==> src/rtl/cache_ctrl.sv <==
// Direct-mapped, write-back, write-allocate cache controller.
// One-word lines, a single outstanding CPU request, and a single outstanding
// memory transaction. Hit, miss and write-back event counters saturate.
module cache_ctrl #(
    parameter int ADDR_W  = 16,
    parameter int DATA_W  = 32,
    parameter int INDEX_W = 4
) (
    input  logic              clk,
    input  logic              rst,
    input  logic              cpu_req,
    input  logic              cpu_we,
    input  logic [ADDR_W-1:0] cpu_addr,
    input  logic [DATA_W-1:0] cpu_wdata,
    output logic              cpu_ready,
    output logic              cpu_done,
    output logic [DATA_W-1:0] cpu_rdata,
    output logic              mem_req,
    output logic              mem_we,
    output logic [ADDR_W-1:0] mem_addr,
    output logic [DATA_W-1:0] mem_wdata,
    input  logic              mem_ready,
    input  logic              mem_done,
    input  logic [DATA_W-1:0] mem_rdata,
    output logic [15:0]       hit_cnt,
    output logic [15:0]       miss_cnt,
    output logic [15:0]       wb_cnt
);

    localparam int TAG_W = ADDR_W - INDEX_W;
    localparam int LINES = 1 << INDEX_W;

    typedef enum logic [2:0] {
        IDLE    = 3'd0,
        COMPARE = 3'd1,
        WB_REQ  = 3'd2,
        WB_WAIT = 3'd3,
        AL_REQ  = 3'd4,
        AL_WAIT = 3'd5
    } state_t;

    state_t state_r, state_nxt;

    // Captured request
    logic              req_we_r;
    logic [ADDR_W-1:0] req_addr_r;
    logic [DATA_W-1:0] req_wdata_r;
    // Set when COMPARE is re-entered after a refill, so the re-check is not
    // counted as a hit.
    logic              refill_r;

    // Line storage
    logic [LINES-1:0]  valid_r;
    logic [LINES-1:0]  dirty_r;
    logic [TAG_W-1:0]  tag_mem  [LINES];
    logic [DATA_W-1:0] data_mem [LINES];

    logic [INDEX_W-1:0] idx_s;
    logic [TAG_W-1:0]   tag_s;
    logic               hit_s;

    assign idx_s = req_addr_r[INDEX_W-1:0];
    assign tag_s = req_addr_r[ADDR_W-1:INDEX_W];
    assign hit_s = valid_r[idx_s] && (tag_mem[idx_s] == tag_s);

    // Saturating increment for the event counters.
    function automatic logic [15:0] sat_inc(input logic [15:0] v);
        if (v == 16'hFFFF) begin
            return v;
        end else begin
            return v + 16'd1;
        end
    endfunction

    // State register.
    always_ff @(posedge clk or posedge rst) begin
        if (rst) begin
            state_r <= IDLE;
        end else begin
            state_r <= state_nxt;
        end
    end

    // Next-state logic.
    always_comb begin
        state_nxt = state_r;
        case (state_r)
            IDLE: begin
                if (cpu_req && cpu_ready) state_nxt = COMPARE;
                else                      state_nxt = IDLE;
            end
            COMPARE: begin
                if (hit_s)                                 state_nxt = IDLE;
                else if (valid_r[idx_s] && dirty_r[idx_s]) state_nxt = WB_REQ;
                else                                       state_nxt = AL_REQ;
            end
            WB_REQ: begin
                if (mem_ready) state_nxt = WB_WAIT;
                else           state_nxt = WB_REQ;
            end
            WB_WAIT: begin
                if (mem_done) state_nxt = AL_REQ;
                else          state_nxt = WB_WAIT;
            end
            AL_REQ: begin
                if (mem_ready) state_nxt = AL_WAIT;
                else           state_nxt = AL_REQ;
            end
            AL_WAIT: begin
                if (mem_done) state_nxt = COMPARE;
                else          state_nxt = AL_WAIT;
            end
            default: state_nxt = IDLE;
        endcase
    end

    // Registered CPU/memory outputs, request capture and line status bits.
    always_ff @(posedge clk or posedge rst) begin
        if (rst) begin
            cpu_ready   <= 1'b1;
            cpu_done    <= 1'b0;
            cpu_rdata   <= {DATA_W{1'b0}};
            mem_req     <= 1'b0;
            mem_we      <= 1'b0;
            mem_addr    <= {ADDR_W{1'b0}};
            mem_wdata   <= {DATA_W{1'b0}};
            req_we_r    <= 1'b0;
            req_addr_r  <= {ADDR_W{1'b0}};
            req_wdata_r <= {DATA_W{1'b0}};
            refill_r    <= 1'b0;
            valid_r     <= {LINES{1'b0}};
            dirty_r     <= {LINES{1'b0}};
        end else begin
            cpu_done  <= 1'b0;
            cpu_ready <= (state_nxt == IDLE);
            // The request is held only while waiting for mem_ready, so it is a
            // single cycle whenever memory is ready at the request.
            mem_req   <= (state_nxt == WB_REQ) || (state_nxt == AL_REQ);
            if (state_nxt == WB_REQ) begin
                mem_we    <= 1'b1;
                mem_addr  <= {tag_mem[idx_s], idx_s};
                mem_wdata <= data_mem[idx_s];
            end else if (state_nxt == AL_REQ) begin
                mem_we    <= 1'b0;
                mem_addr  <= req_addr_r;
            end else begin
                mem_we    <= mem_we;
            end

            case (state_r)
                IDLE: begin
                    refill_r <= 1'b0;
                    if (cpu_req && cpu_ready) begin
                        req_we_r    <= cpu_we;
                        req_addr_r  <= cpu_addr;
                        req_wdata_r <= cpu_wdata;
                    end else begin
                        req_we_r    <= req_we_r;
                    end
                end
                COMPARE: begin
                    if (hit_s) begin
                        cpu_done <= 1'b1;
                        if (req_we_r) dirty_r[idx_s] <= 1'b1;
                        else          cpu_rdata      <= data_mem[idx_s];
                    end else begin
                        dirty_r <= dirty_r;
                    end
                end
                WB_WAIT: begin
                    if (mem_done) dirty_r[idx_s] <= 1'b0;
                    else          dirty_r        <= dirty_r;
                end
                AL_WAIT: begin
                    if (mem_done) begin
                        valid_r[idx_s] <= 1'b1;
                        dirty_r[idx_s] <= 1'b0;
                        refill_r       <= 1'b1;
                    end else begin
                        refill_r <= refill_r;
                    end
                end
                default: refill_r <= refill_r;
            endcase
        end
    end

    // Event counters.
    always_ff @(posedge clk or posedge rst) begin
        if (rst) begin
            hit_cnt  <= 16'd0;
            miss_cnt <= 16'd0;
            wb_cnt   <= 16'd0;
        end else begin
            if (state_r == COMPARE && hit_s && !refill_r) hit_cnt <= sat_inc(hit_cnt);
            else                                          hit_cnt <= hit_cnt;
            if (state_r == COMPARE && !hit_s)             miss_cnt <= sat_inc(miss_cnt);
            else                                          miss_cnt <= miss_cnt;
            if (state_r == WB_REQ && mem_ready)           wb_cnt <= sat_inc(wb_cnt);
            else                                          wb_cnt <= wb_cnt;
        end
    end

    // Tag and data arrays; contents are qualified by valid_r, so no reset.
    always_ff @(posedge clk) begin
        if (state_r == AL_WAIT && mem_done) begin
            tag_mem[idx_s]  <= tag_s;
            data_mem[idx_s] <= mem_rdata;
        end else if (state_r == COMPARE && hit_s && req_we_r) begin
            data_mem[idx_s] <= req_wdata_r;
        end else begin
            data_mem[idx_s] <= data_mem[idx_s];
        end
    end

endmodule

==> config.mk <==
export PLATFORM = ihp-sg13g2
export DESIGN_NAME = cache_ctrl
export DESIGN_NICKNAME = d
export VERILOG_FILES = /design/src/rtl/cache_ctrl.sv
export SDC_FILE = /design/constraint.sdc
export NUM_CORES = 1
export LEC_CHECK = 0
export BUFFER_PORTS_ARGS = -buffer_cell sg13g2_buf_2
export CORE_UTILIZATION = 45
export CTS_CLUSTER_SIZE = 6
export DETAILED_ROUTE_END_ITERATION = 16
export PLACE_DENSITY_LB_ADDON = 0.3
export SLEW_MARGIN = 10
export SYNTH_ARGS = -nofsm -noshare
export SYNTH_HDL_FRONTEND = slang
export SYNTH_SLANG_ARGS = --single-unit
==> constraint.sdc <==
create_clock -name clk -period 4.5 [get_ports clk]
set_clock_uncertainty 0.05 [all_clocks]
set_input_delay 0.675 -clock clk [delete_from_list [all_inputs] [get_ports clk]]
set_output_delay 0.675 -clock clk [all_outputs]
set_load 0.01 [all_outputs]
Word level (Yosys, flattened, before mapping)

Memories as Yosys holds them, arrays and structs flattened.
Index checks and enable logic that the tools add are counted.
Widths: inputs -> output; s select.

Bits in registers: 217
Latch bits: 0
RAM bits: 704
Bits in read-only memories: 0
Input bits: 86
Output and inout bits: 132
Logic and storage cells: 112
Memories kept: 2

Add/subtract/negate cells: 3
$mul: 0
Div/mod/pow operators: 0
Magnitude comparators: 2
Eq/ne operators: 15
Shift-type cells: 0
Muxes and demuxes: 36
Bitwise gates (word level): 10
Reductions and logical operators: 27

Memories:

| name     | words | bits a word | rd ports | clocked after Yosys merged registers in | write ports | RTL line | source |
|---|---|---|---|---|---|---|---|
| data_mem | 16    | 32          | 1        | 0                                       | 1           | 56       | `logic [DATA_W-1:0] data_mem [LINES];` |
| tag_mem  | 16    | 12          | 1        | 0                                       | 1           | 55       | `logic [TAG_W-1:0] tag_mem [LINES];` |

Operator list:

| cell                  | count |
|---|---|
| $mux 16               | 5 |
| $mux 32               | 2 |
| $add 16x1->16 const B | 3 |
| $eq 16x16->1 const B  | 3 |
| $or 16x16->16         | 2 |
| $pmux 16 s2           | 1 |
| $mux 1                | 19 |
| $pmux 3 s6            | 1 |
| $and 16x16->16        | 1 |
| $not 16->16           | 1 |
| $eq 12x12->1          | 1 |
| $mux 3                | 4 |
| $reduce_and 2->1      | 6 |
| $logic_and 1x1->1     | 10 |
| $eq 3x2->1 const B    | 3 |
| $eq 3x3->1 const B    | 3 |
| $bmux 1 s4            | 2 |
| $logic_not 3->1       | 2 |
| $ne 2x2->1 const B    | 3 |
| $reduce_bool 2->1     | 3 |
| $lt 4x5->1 const B    | 1 |
| $demux 1 s4           | 1 |
| $ge 4x1->1 const B    | 1 |
| $not 1->1             | 4 |
| other kinds (9)       | 11 |

Logic depth before layout (Yosys ltp)

Gate-level depths: netlist of the first run.

Depth after elaboration: 10
Mapped depth: 17
Gate-level depth less buffers: 10

Least setup slack after synthesis of the first run

Ideal clock, no wire load.

Kind: reg-to-reg
Start: register req_addr_r[3]
End: memory data_mem[10][10]
Setup time: 123 ps
Arrival: 2162 ps
Data required time: 4327 ps
Path slack: 2165 ps
Stages on the path, launching flop included: 16
Buffers on the path: 6
Clock period less this slack: 2335 ps
Cell sequence: dfrbpq_1 -> buf_16 -> buf_16 -> mux2_2 -> mux4_1 -> mux2_2 -> xnor2_1 -> nand4_1 -> nor4_2 -> and4_2 -> buf_16 -> buf_16 -> mux2_2 -> buf_8 -> buf_16 -> mux2_2

Word-level cells in the longest chain between the ends: 10
Elaborated cells on any way between the ends: 18
Classes of those cells: eq/ne: 1; mux: 10; bitwise: 2; reduce/logical: 3; memory: 2

Ends and longest elaborated chain:

| what                                                                       | RTL line | source |
|---|---|---|
| start, declared                                                            | 46       | `logic [ADDR_W-1:0] req_addr_r;` |
| start signal, assigned                                                     | 128      | `req_addr_r <= {ADDR_W{1'b0}};` |
| start signal, assigned                                                     | 155      | `req_addr_r <= cpu_addr;` |
| $mem_v2 16x12 / $bmux 1 s4 (equally long branches)                         | --       |  |
| $eq 12x12->1 / $mux 1 (equally long branches)                              | 64       | `assign hit_s = valid_r[idx_s] && (tag_mem[idx_s] == tag_s);` |
| $logic_and 1x1->1                                                          | 64       |  |
| $logic_and 1x1->1 (2 in a row)                                             | 209      | `end else if (state_r == COMPARE && hit_s && req_we_r) begin` |
| $mux 1                                                                     | 209      |  |
| $mux 1                                                                     | 206      | `if (state_r == AL_WAIT && mem_done) begin` |
| $mux 1 (not written as such)                                               | 210      | `data_mem[idx_s] <= req_wdata_r;` |
| $mux 32 (no source line) / $or 1x1->1 (equally long branches) (2 in a row) | --       |  |
| end, declared                                                              | 56       |  |

Several ways; a longest one is shown, not always the timed one. The select of a mux whose other input is x is not followed.

Worst setup path after layout of the first run

Start: register req_addr_r[3]
End: memory data_mem[2][19]

Same word-level chain as after synthesis.

==> results of run 1 <==
-- worst paths after layout --
check                                   to  slack (ns)  cells past startpoint
setup / recovery           data_mem[2][19]        0.82                     15
hold / removal                  valid_r[2]        0.24                      1
setup reg to reg           data_mem[2][19]        0.82                     15
hold reg to reg                 valid_r[2]        0.24                      1
max in group asynchronous    mem_wdata[17]        2.88                      6
min in group asynchronous  req_wdata_r[31]        0.57                      2
-- power by group through the flow --
stage | Sequential [W] | Combinational, W | Clock [W]
global placement | 0.0157 | 0.00893 | 0
finish | 0.0157 | 0.00896 | 0.00962
floorplan | 0.0153 | 0.00878 | 0
CTS | 0.0157 | 0.00905 | 0.00967
detailed placement | 0.0158 | 0.00899 | 0
global route | 0.0159 | 0.00963 | 0.0100
-- layout by cell type (no fill, tap or decap), types with 42 or more instances in the layout --
cell type  instances
nand2_1           43
xnor2_1           42
buf_16           209
buf_2            230
tiehi            704
buf_1            321
mux2_1           472
dfrbpq_1         921
mux4_1           210
mux2_2           498
-- worst reg2reg max path: cells and delay by family (launching register included) --
family | cells | stage delay, ns
flip-flops | 1 | 0.32
multiplexers | 4 | 0.78
buffers and inverters | 6 | 1.46
AND/OR/NAND/NOR | 3 | 0.69
XOR/XNOR | 1 | 0.13
AO/OA/AOI/OAI | 1 | 0.14
-- through the flow --
step                      std cells  setup slack [ns]  util [%]  total power, W
final                          3912             0.820      53.3          0.0343
after global routing           3912             0.460      53.3          0.0355
after CTS                      3912             0.709      53.3          0.0344
after detailed placement       3702             0.745      47.9          0.0248
after global placement         3702             0.732      47.9          0.0247
after floorplan                3452              1.70         -          0.0241
-- flip-flops by register name, indices dropped and copies added (netlist names), 32 cells and up --
signal	count
tag_mem	192
req_wdata_r	32
mem_wdata	32
cpu_rdata	32
data_mem	512
-- cells in the mapped netlist (all sizes together) --
master       number
mux4            210
a22oi             9
nor2b            25
nor3             10
nand2            44
nand3            16
o21ai            13
or3               2
dlygate4sd2       2
mux2            970
nand4            12
xor2             16
or4               1
dfrbpq          921
and3              3
xnor2            42
nand3b            4
nand2b           16
a21oi            11
and2             30
a21o              5
inv              15
tiehi             1
and4              8
nor4              7
nor2             36
or2              18
buf             302
-- layer usage --
| metal | global-route usage (%) | wire length, µm | part of all wire (%) | vias up |
|---|---|---|---|---|
| Metal2 | 20.8 | 75900 | 52 | 11148 |
| Metal1 | - | - | - | 12567 |
| Metal4 | 0.115 | 1620 | 1.1 | 0 |
| Metal5 | 0 | 0 | 0 | - |
| Metal3 | 15.3 | 68100 | 47 | 153 |
-- cell families (layout without fill, tap and decap cells) --
group	Yosys count	after routing	share of synthesized area (%)
flip-flops	921	921	56.3
AND/OR/NAND/NOR	232	232	2.68
multiplexers	1180	1180	33.1
AO/OA/AOI/OAI	38	38	0.480
other	1	704	0.00906
XOR/XNOR	58	58	1.05
buffers and inverters	319	779	6.41
-- area by class of cell --
cell class              count  share of cell area, %
flip-flops and latches    921                   47.9
clock buffers             210                   10.1
multi-input cells        1508                   31.7
tie cells                 704                   5.43
inverters                  15                  0.102
repair buffers            554                   4.74
==> qor.csv, run 1 <==
metric,value,unit
syn_area_per_cell,29.2,µm²
cts.sinks,921,
drc,0,
p_int,0.0268,W
synthCells,2749,
grt_first_pass_wirelength,215,mm
grt_start_max_net_pins,17,
rsz0062_at_grt,false,
nFillCells,8801,
areaGrowthSynthToFinish,17.5,%
p_clk_share,28.1,%
wl_per_cell,37.2,µm
synth_top_area_cell,dfrbpq_1,
crit_required,4.74,ns
hold_viol,0,
synth_area_leaders,"dfrbpq_1, mux2_2, mux2_1",
cts_resized,0,
finalNetCount,3993,
gp_congestion,0.483,
path_delay_family,buffers and inverters,
fmax,272,MHz
cts_hold_buf,0,
clockBufferDepth,4,
power_density,364,mW/mm²
yosysWarningCount,1,
antenna_found_initial,1,
clock_latency,0.41,ns
grt_use_total,8.94,%
cts_setup_buffers,0,
p_switching,0.00750,W
drv_fanout,1,
gr-total-overflow,0,
tritoncts,built,
register_area,0.0451,mm²
viasPerCell,6.10,
chipWidth,457,µm
hold_path_class,flip-flop to flip-flop,
setup_viol,0,
holdWs,0.236,ns
worstMarginPinSlew,0.884,ns
row_count,111,
drv_cap,0,
swShare,21.9,%
core,0.177,mm²
fin_area,0.0942,mm²
slowest_delay,0.42,ns
crit_type,flip-flop to flip-flop,
cts_buffers,203,
worst-path-buf-inv,6,
startpoint_type,flip-flop,
htreeDepth,5,
place_area,0.0847,mm²
cp-startpoint,req_addr_r[3],
worstHoldStart,valid_r[2],
finalWirelength,146,mm
sequentialPowerShare,45.8,%
reg2reg_from,req_addr_r[3],
drive_gt1_share,24.5,%
final.setup.tns,0,ns
clk_pin_slew,0.02,ns
worstPathArrival,3.92,ns
slew_headroom,64.7,%
detail-route-antenna-nets,0,
cp-end-kind,flip-flop,
multi_input_area,0.0299,mm²
ys_seq_area_share,56.3,%
ys_ff_latch,921,
yosysTopAreaCellShare,56.3,%
worstPathCellList,"buf_1, buf_1, buf_1, mux4_1, mux2_1, xnor2_1, and2_1, nand4_1, a21oi_2, and4_2, buf_1, mux2_2, buf_1, buf_1, mux2_2",
first_global_vias,26822,
status,"complete, but fails checks",
die_area,0.209,mm²
synth.distinct_cells,41,
power_leakage,5940,nW
syn_area,0.0801,mm²
irDropWorstVdd,7.48,mV
fin_crit_sh,81.8,%
violations,max-fanout violations,
slew_violations,0,
fin_crit,3.68,ns
io_pins,218,
dp_hpwl,105,mm
taps,0,
critPathSlowestCell,and4_2,
drtPass1Iterations,4,
cts-root-buf,buf_16,
path_common_cell,buf_1,
num_vias,23868,
io_buffers,217,
initial_core_util,45.3,%
diodes,0,
die_h,457,µm
drt-initial-drc-count,896,
crit_fanout,8,
comb_power_share,26.2,%
Note: power is estimated with default switching activity, not from simulation.
==> run 2: changes to the inputs <==
==> constraint.sdc (replaced) <==
create_clock -name clk -period 3.3 [get_ports clk]
set_clock_uncertainty 0.05 [all_clocks]
set_input_delay 0.495 -clock clk [delete_from_list [all_inputs] [get_ports clk]]
set_output_delay 0.495 -clock clk [all_outputs]
set_load 0.01 [all_outputs]
==> run 2 against run 1 <==
The flow still finishes with violations (max-fanout violations). Non-clock buffer count up 29. Sequential share of layout area down 0.20 points. Count of clock-buffer cells in the layout unchanged. Critical path type unchanged. Critical endpoint is now data_mem[5][7]. Largest cell class unchanged.
==> qor.csv, run 2 (synthesis results as in run 1) <==
metric,value,unit,change
cts-root-buf,buf_16,,
violations,max-fanout violations,,
cts_buffers,203,,unchanged
reg2reg_from,req_addr_r[0],,
diodes,0,,unchanged
worstHoldStart,cpu_wdata[3],,
clock_latency,0.42,ns,about the same
drive_gt1_share,25.0,%,+0.53 points
critPathSlowestCell,buf_1,,
final_common_cell,dfrbpq_1,,
htreeDepth,5,,unchanged
swShare,22.0,%,+0.11 points
cp-startpoint,req_addr_r[0],,
first_global_vias,26825,,+0.011%
reg2reg_to,data_mem[5][7],,
dp_hpwl,107,mm,+1.1%
taps,0,,unchanged
core,0.177,mm²,unchanged
largest_register_ffs,512,,unchanged
detail-route-antenna-nets,0,,unchanged
r2r_slack,0.16,ns,-0.66 ns
final_cell_mix,"dfrbpq_1, tiehi, mux2_2",,
hold_viol,0,,unchanged
areaGrowthSynthToFinish,18.0,%,
total_power,0.0468,W,+37%
worstPathArrival,3.38,ns,-0.54 ns
finalWirelength,147,mm,+0.79%
io_pins,218,,unchanged
viasPerCell,6.08,,-0.40%
wl_per_cell,37.2,µm,about the same
fmax,319,MHz,+17%
path_depth,11,,-4
drc,0,,unchanged
gr-total-overflow,0,,unchanged
top_regs,"data_mem x512, tag_mem x192",,
p_int,0.0365,W,+37%
clockBufferDepth,4,,unchanged
cts_setup_buffers,0,,unchanged
worstMarginPinSlew,0.636,ns,-0.248 ns
crit_fanout,8,,unchanged
row_count,111,,unchanged
power_leakage,5920,nW,-0.28%
sequentialPowerShare,45.7,%,about the same
initial_core_util,45.3,%,unchanged
regMostFlops,data_mem,,
die_h,457,µm,unchanged
io_buffers,217,,unchanged
irDropWorstVdd,11.6,mV,+55%
endpoint,data_mem[5][7],,
nFillCells,8803,,+0.023%
cts.sinks,921,,unchanged
hold_path_class,input port to flip-flop,,
antenna_found_initial,1,,unchanged
num_vias,23948,,+0.34%
fin_crit,3.14,ns,-0.545 ns
clk_pin_slew,0.02,ns,about the same
drv_cap,0,,unchanged
drt-initial-drc-count,980,,+9.4%
tritoncts,built,,
cp-end-kind,flip-flop,,
rsz0062_at_grt,false,,
p_switching,0.0103,W,+37%
gp_congestion,0.478,,-0.91%
startpoint_type,flip-flop,,
power_density,495,mW/mm²,+36%
finalNetCount,4022,,+0.73%
grt_start_max_net_pins,17,,unchanged
final.setup.tns,0,ns,unchanged
crit_required,3.55,ns,-1.19 ns
worstPathCellList,"buf_2, buf_1, buf_2, buf_2, buf_1, mux4_1, mux4_1, mux2_1, mux2_2, buf_1, mux2_2",,
setup_viol,0,,unchanged
chipWidth,457,µm,unchanged
status,"complete, but fails checks",,
drtPass1Iterations,4,,unchanged
r2r_cells,11,,-4
worst-path-buf-inv,6,,unchanged
p_clk_share,28.0,%,about the same
fin_crit_sh,95.0,%,+13 points
slowest_delay,0.39,ns,-0.03 ns
drv_fanout,1,,unchanged
path_delay_family,buffers and inverters,,
grt_use_total,8.97,%,+0.026 points
slew_violations,0,,unchanged
grt_first_pass_wirelength,216,mm,+0.18%
slew_headroom,74.6,%,+9.9 points
worstHoldPathCells,2,,+1
comb_power_share,26.3,%,about the same
die_area,0.209,mm²,unchanged
crit_type,flip-flop to flip-flop,,
## run 2: cell count changes in the layout (fill, tap and decap cells not counted), sizes merged
cell	change
buf	+29
## run 2: power by group through the flow
stage,registers [W],logic [W],clock network (W)
3_5_place_dp,0.0215,0.0123,0
6_report,0.0214,0.0123,0.0131
2_1_floorplan,0.0209,0.0120,0
4_1_cts,0.0214,0.0124,0.0132
3_3_place_gp,0.0215,0.0123,0
5_1_grt,0.0217,0.0132,0.0136
## run 2: layout make-up
cell class              instances  area, µm²  share of cell area, %
clock buffers                 210       9500                   10.1
tie cells                     704       5110                   5.40
inverters                      15       96.2                  0.102
flip-flops and latches        921      45100                   47.7
repair buffers                583       4860                   5.14
multi-input cells            1508      29900                   31.6
## run 2: stage by stage
stage	instance area, µm²	hold WS [ns]	std cells	utilization (%)	setup slack, ns
6_report	94600	0.214	3941	53.5	0.165
5_1_grt	94600	0.0958	3941	53.5	0.0225
4_1_cts	94600	0.135	3941	53.5	0.114
3_5_place_dp	85100	0.227	3731	48.1	0.149
3_3_place_gp	85100	0.223	3731	48.1	0.112
2_1_floorplan	85200	0.213	3452	-	0.684
## run 2: worst min path at each step
stage,endpoint,slack [ns]
2_1_floorplan,valid_r[1],0.21
3_3_place_gp,valid_r[1],0.22
3_5_place_dp,valid_r[1],0.23
4_1_cts,req_addr_r[2],0.13
5_1_grt,req_wdata_r[2],0.1
6_report,req_wdata_r[3],0.21
## run 2: per-layer routing
layer   routed length [µm]  track usage (%)  vias to the layer above
Metal5                   0                0                        -
Metal4                1020           0.0218                        0
Metal3               68300             15.3                      142
Metal2               77400             21.0                    11191
Metal1                   -                -                    12615
## run 2: what timing repair did
item                       in CTS  in global routing
gates resized for setup         0                  1
hold buffers                    0                  0
setup endpoints to repair       0                 56
==> run 3: changes to the inputs <==
--- a/config.mk
+++ b/config.mk
@@ -5,6 +5,7 @@
 export SDC_FILE = /design/constraint.sdc
 export NUM_CORES = 1
 export LEC_CHECK = 0
+export ABC_AREA = 1
 export BUFFER_PORTS_ARGS = -buffer_cell sg13g2_buf_2
 export CORE_UTILIZATION = 45
 export CTS_CLUSTER_SIZE = 6
==> constraint.sdc (replaced) <==
create_clock -name clk -period 3.4 [get_ports clk]
set_clock_uncertainty 0.05 [all_clocks]
set_input_delay 0.51 -clock clk [delete_from_list [all_inputs] [get_ports clk]]
set_output_delay 0.51 -clock clk [all_outputs]
set_load 0.01 [all_outputs]
==> run 3 against run 2 <==
The flow still finishes with violations (max-fanout violations). Sequential power is 5% higher. Sequential cell count stayed put. Maximum frequency is 2.3% higher. Clock power hardly changed. Sequential share of layout area is 1.8 points lower. Critical path depth is 11 higher. Register-to-register slack better by 0.17 ns. First-iteration DRC count is 140% higher.
==> qor.csv, run 3 <==
metric,value,unit,change
status,"complete, but fails checks",,
violations,max-fanout violations,,
synthCells,5096,,+85%
crit_type,flip-flop to flip-flop,,
clockBufferDepth,4,,unchanged
syn_area,0.0844,mm²,+5.3%
final_common_cell,dfrbpq_1,,
top_regs,"data_mem x512, tag_mem x192",,
drive_gt1_share,12.0,%,-13 points
wl_per_cell,30.0,µm,-20%
synth.distinct_cells,36,,-12%
taps,0,,unchanged
yosysWarningCount,1,,unchanged
worstPathArrival,3.29,ns,-0.09 ns
diodes,0,,unchanged
finalWirelength,192,mm,+31%
regMostFlops,data_mem,,
synth_most_common_cell,dfrbpq_1,,
dp_hpwl,147,mm,+38%
tritoncts,built,,
gp_congestion,0.523,,+9.3%
die_h,468,µm,+2.4%
drv_fanout,1,,unchanged
gr-total-overflow,0,,unchanged
core,0.186,mm²,+5.4%
slew_headroom,78.0,%,+3.3 points
power_leakage,6090,nW,+2.9%
nFillCells,10358,,+18%
busiest_layer,Metal2,,
crit_fanout,8,,unchanged
cp-end-kind,flip-flop,,
grt_util_metal4,0.216,%,+0.19 points
cts.sinks,921,,unchanged
antenna_found_initial,0,,-1
use_metal2,26.5,%,+5.4 points
final_cell_mix,"dfrbpq_1, o21ai_1, tiehi",,
clock_latency,0.42,ns,about the same
drt-initial-drc-count,2362,,+140%
fin_crit,3.07,ns,-0.0694 ns
ys_seq_area_share,53.5,%,-2.8 points
die_area,0.219,mm²,+4.9%
grt_first_pass_wirelength,283,mm,+31%
viasPerCell,5.97,,-1.8%
synth_common_cells,"dfrbpq_1, o21ai_1, inv_1",,
rsz0062_at_grt,false,,
grt_use_total,11.1,%,+2.1 points
yosysTopAreaCellShare,53.5,%,-2.8 points
first_global_vias,38181,,+42%
fin_util,52.8,%,-0.70 points
startpoint_type,flip-flop,,
finalNetCount,6482,,+61%
areaGrowthSynthToFinish,16.6,%,
cts-root-buf,buf_16,,
fmax,326,MHz,+2.3%
clk_pin_slew,0.02,ns,about the same
hold_viol,0,,unchanged
row_count,114,,+2.7%
initial_core_util,45.3,%,-0.055 points
power_density,480,mW/mm²,-3.0%
holdWs,0.224,ns,+0.00989 ns
final.setup.tns,0,ns,unchanged
crit_required,3.62,ns,+0.07 ns
io_pins,218,,unchanged
chipWidth,468,µm,+2.4%
gr-usage-metal3,18.4,%,+3.1 points
syn_area_per_cell,16.6,µm²,-43%
synth_area_leaders,"dfrbpq_1, o21ai_1, nand3_1",,
fin_crit_sh,90.2,%,-4.8 points
slew_violations,0,,unchanged
ys_ff_latch,921,,unchanged
worstMarginPinSlew,0.553,ns,-0.0829 ns
cts_buffers,203,,unchanged
irDropWorstVdd,13.5,mV,+16%
ys.flop_type,dfrbpq_1,,
detail-route-antenna-nets,0,,unchanged
synth_top_area_cell,dfrbpq_1,,
htreeDepth,5,,unchanged
hold_path_class,input port to flip-flop,,
num_vias,38208,,+60%
drc,0,,unchanged
io_buffers,217,,unchanged
setup_viol,0,,unchanged
drtPass1Iterations,5,,+1
drv_cap,0,,unchanged
grt_start_max_net_pins,17,,unchanged
largest_register_ffs,512,,unchanged
-- run 3: per-layer routing --
metal / up-vias / wire length [µm]
Metal4: 11 / 7700
Metal1: 19447 / -
Metal5: - / 46
Metal3: 993 / 87400
Metal2: 17757 / 96700
-- run 3: what timing repair did --
| item | in CTS | in global routing |
|---|---|---|
| endpoints found under the setup margin | 0 | 200 |
| gates resized for setup | 0 | 5 |
| setup buffers | 0 | 3 |
| hold buffers | 0 | 0 |
-- run 3: power breakdown --
part	internal, W	switching [W]
Clock	0.00894	0.00384
Combinational	0.00382	0.00824
Sequential	0.0208	0.00157
-- run 3: final timing paths --
kind,from,to,slack [ns],cells after the start
setup reg to reg,req_addr_r[1],data_mem[2][12],0.33,22
min in group asynchronous,rst,dirty_r[2],0.48,3
hold / removal,cpu_wdata[8],req_wdata_r[8],0.22,3
setup / recovery,req_addr_r[1],data_mem[2][12],0.33,22
max in group asynchronous,rst,req_wdata_r[12],1.97,7
hold reg to reg,valid_r[12],valid_r[12],0.23,1
-- run 3: through the flow --
stage	power (W)	instance area [µm²]	worst slack, ns	cells
after CTS	0.0472	98300	0.146	6398
after floorplan	0.0322	89500	0.769	5799
after detailed placement	0.0344	88800	0.205	6188
after global routing	0.0494	98400	0.00132	6401
final	0.0472	98400	0.334	6401
after global placement	0.0341	88800	0.263	6188
-- run 3: logic make-up after synthesis --
logic type / Yosys count / share of synthesized area, %
buffers and inverters: 1135 / 13.3
AOI/OAI and AO/OA: 1286 / 14.4
xor gates and xnor gates: 42 / 0.723
other: 1 / 0.00860
DFF: 921 / 53.5
and+or+nand+nor: 1691 / 17.6
muxes: 20 / 0.430
-- run 3: area by class of cell --
type	count	area [µm²]	area share [%]
multi-input combinational	3039	28000	28.5
sequential	921	45100	45.9
tie	704	5110	5.19
clock buffer	210	9500	9.66
timing repair buffer	885	7030	7.15
inverter	642	3580	3.64
-- run 3: critical path, stage by stage (launching register included) --
cell and delay, ns:
dfrbpq_2 0.26, buf_1 0.23, nand2_1 0.29, buf_1 0.19, o21ai_1 0.11, nor2_1 0.06, nor2_2 0.05, nor2_1 0.05
nand2_2 0.07, nand2_2 0.06, nor2_2 0.07, nand2_2 0.06, nor2_2 0.05, nand2_2 0.11, inv_4 0.04, nand3_1 0.08
buf_4 0.14, buf_1 0.19, buf_1 0.20, nand2_1 0.16, buf_1 0.18, nand3_1 0.12, o21ai_1 0.07
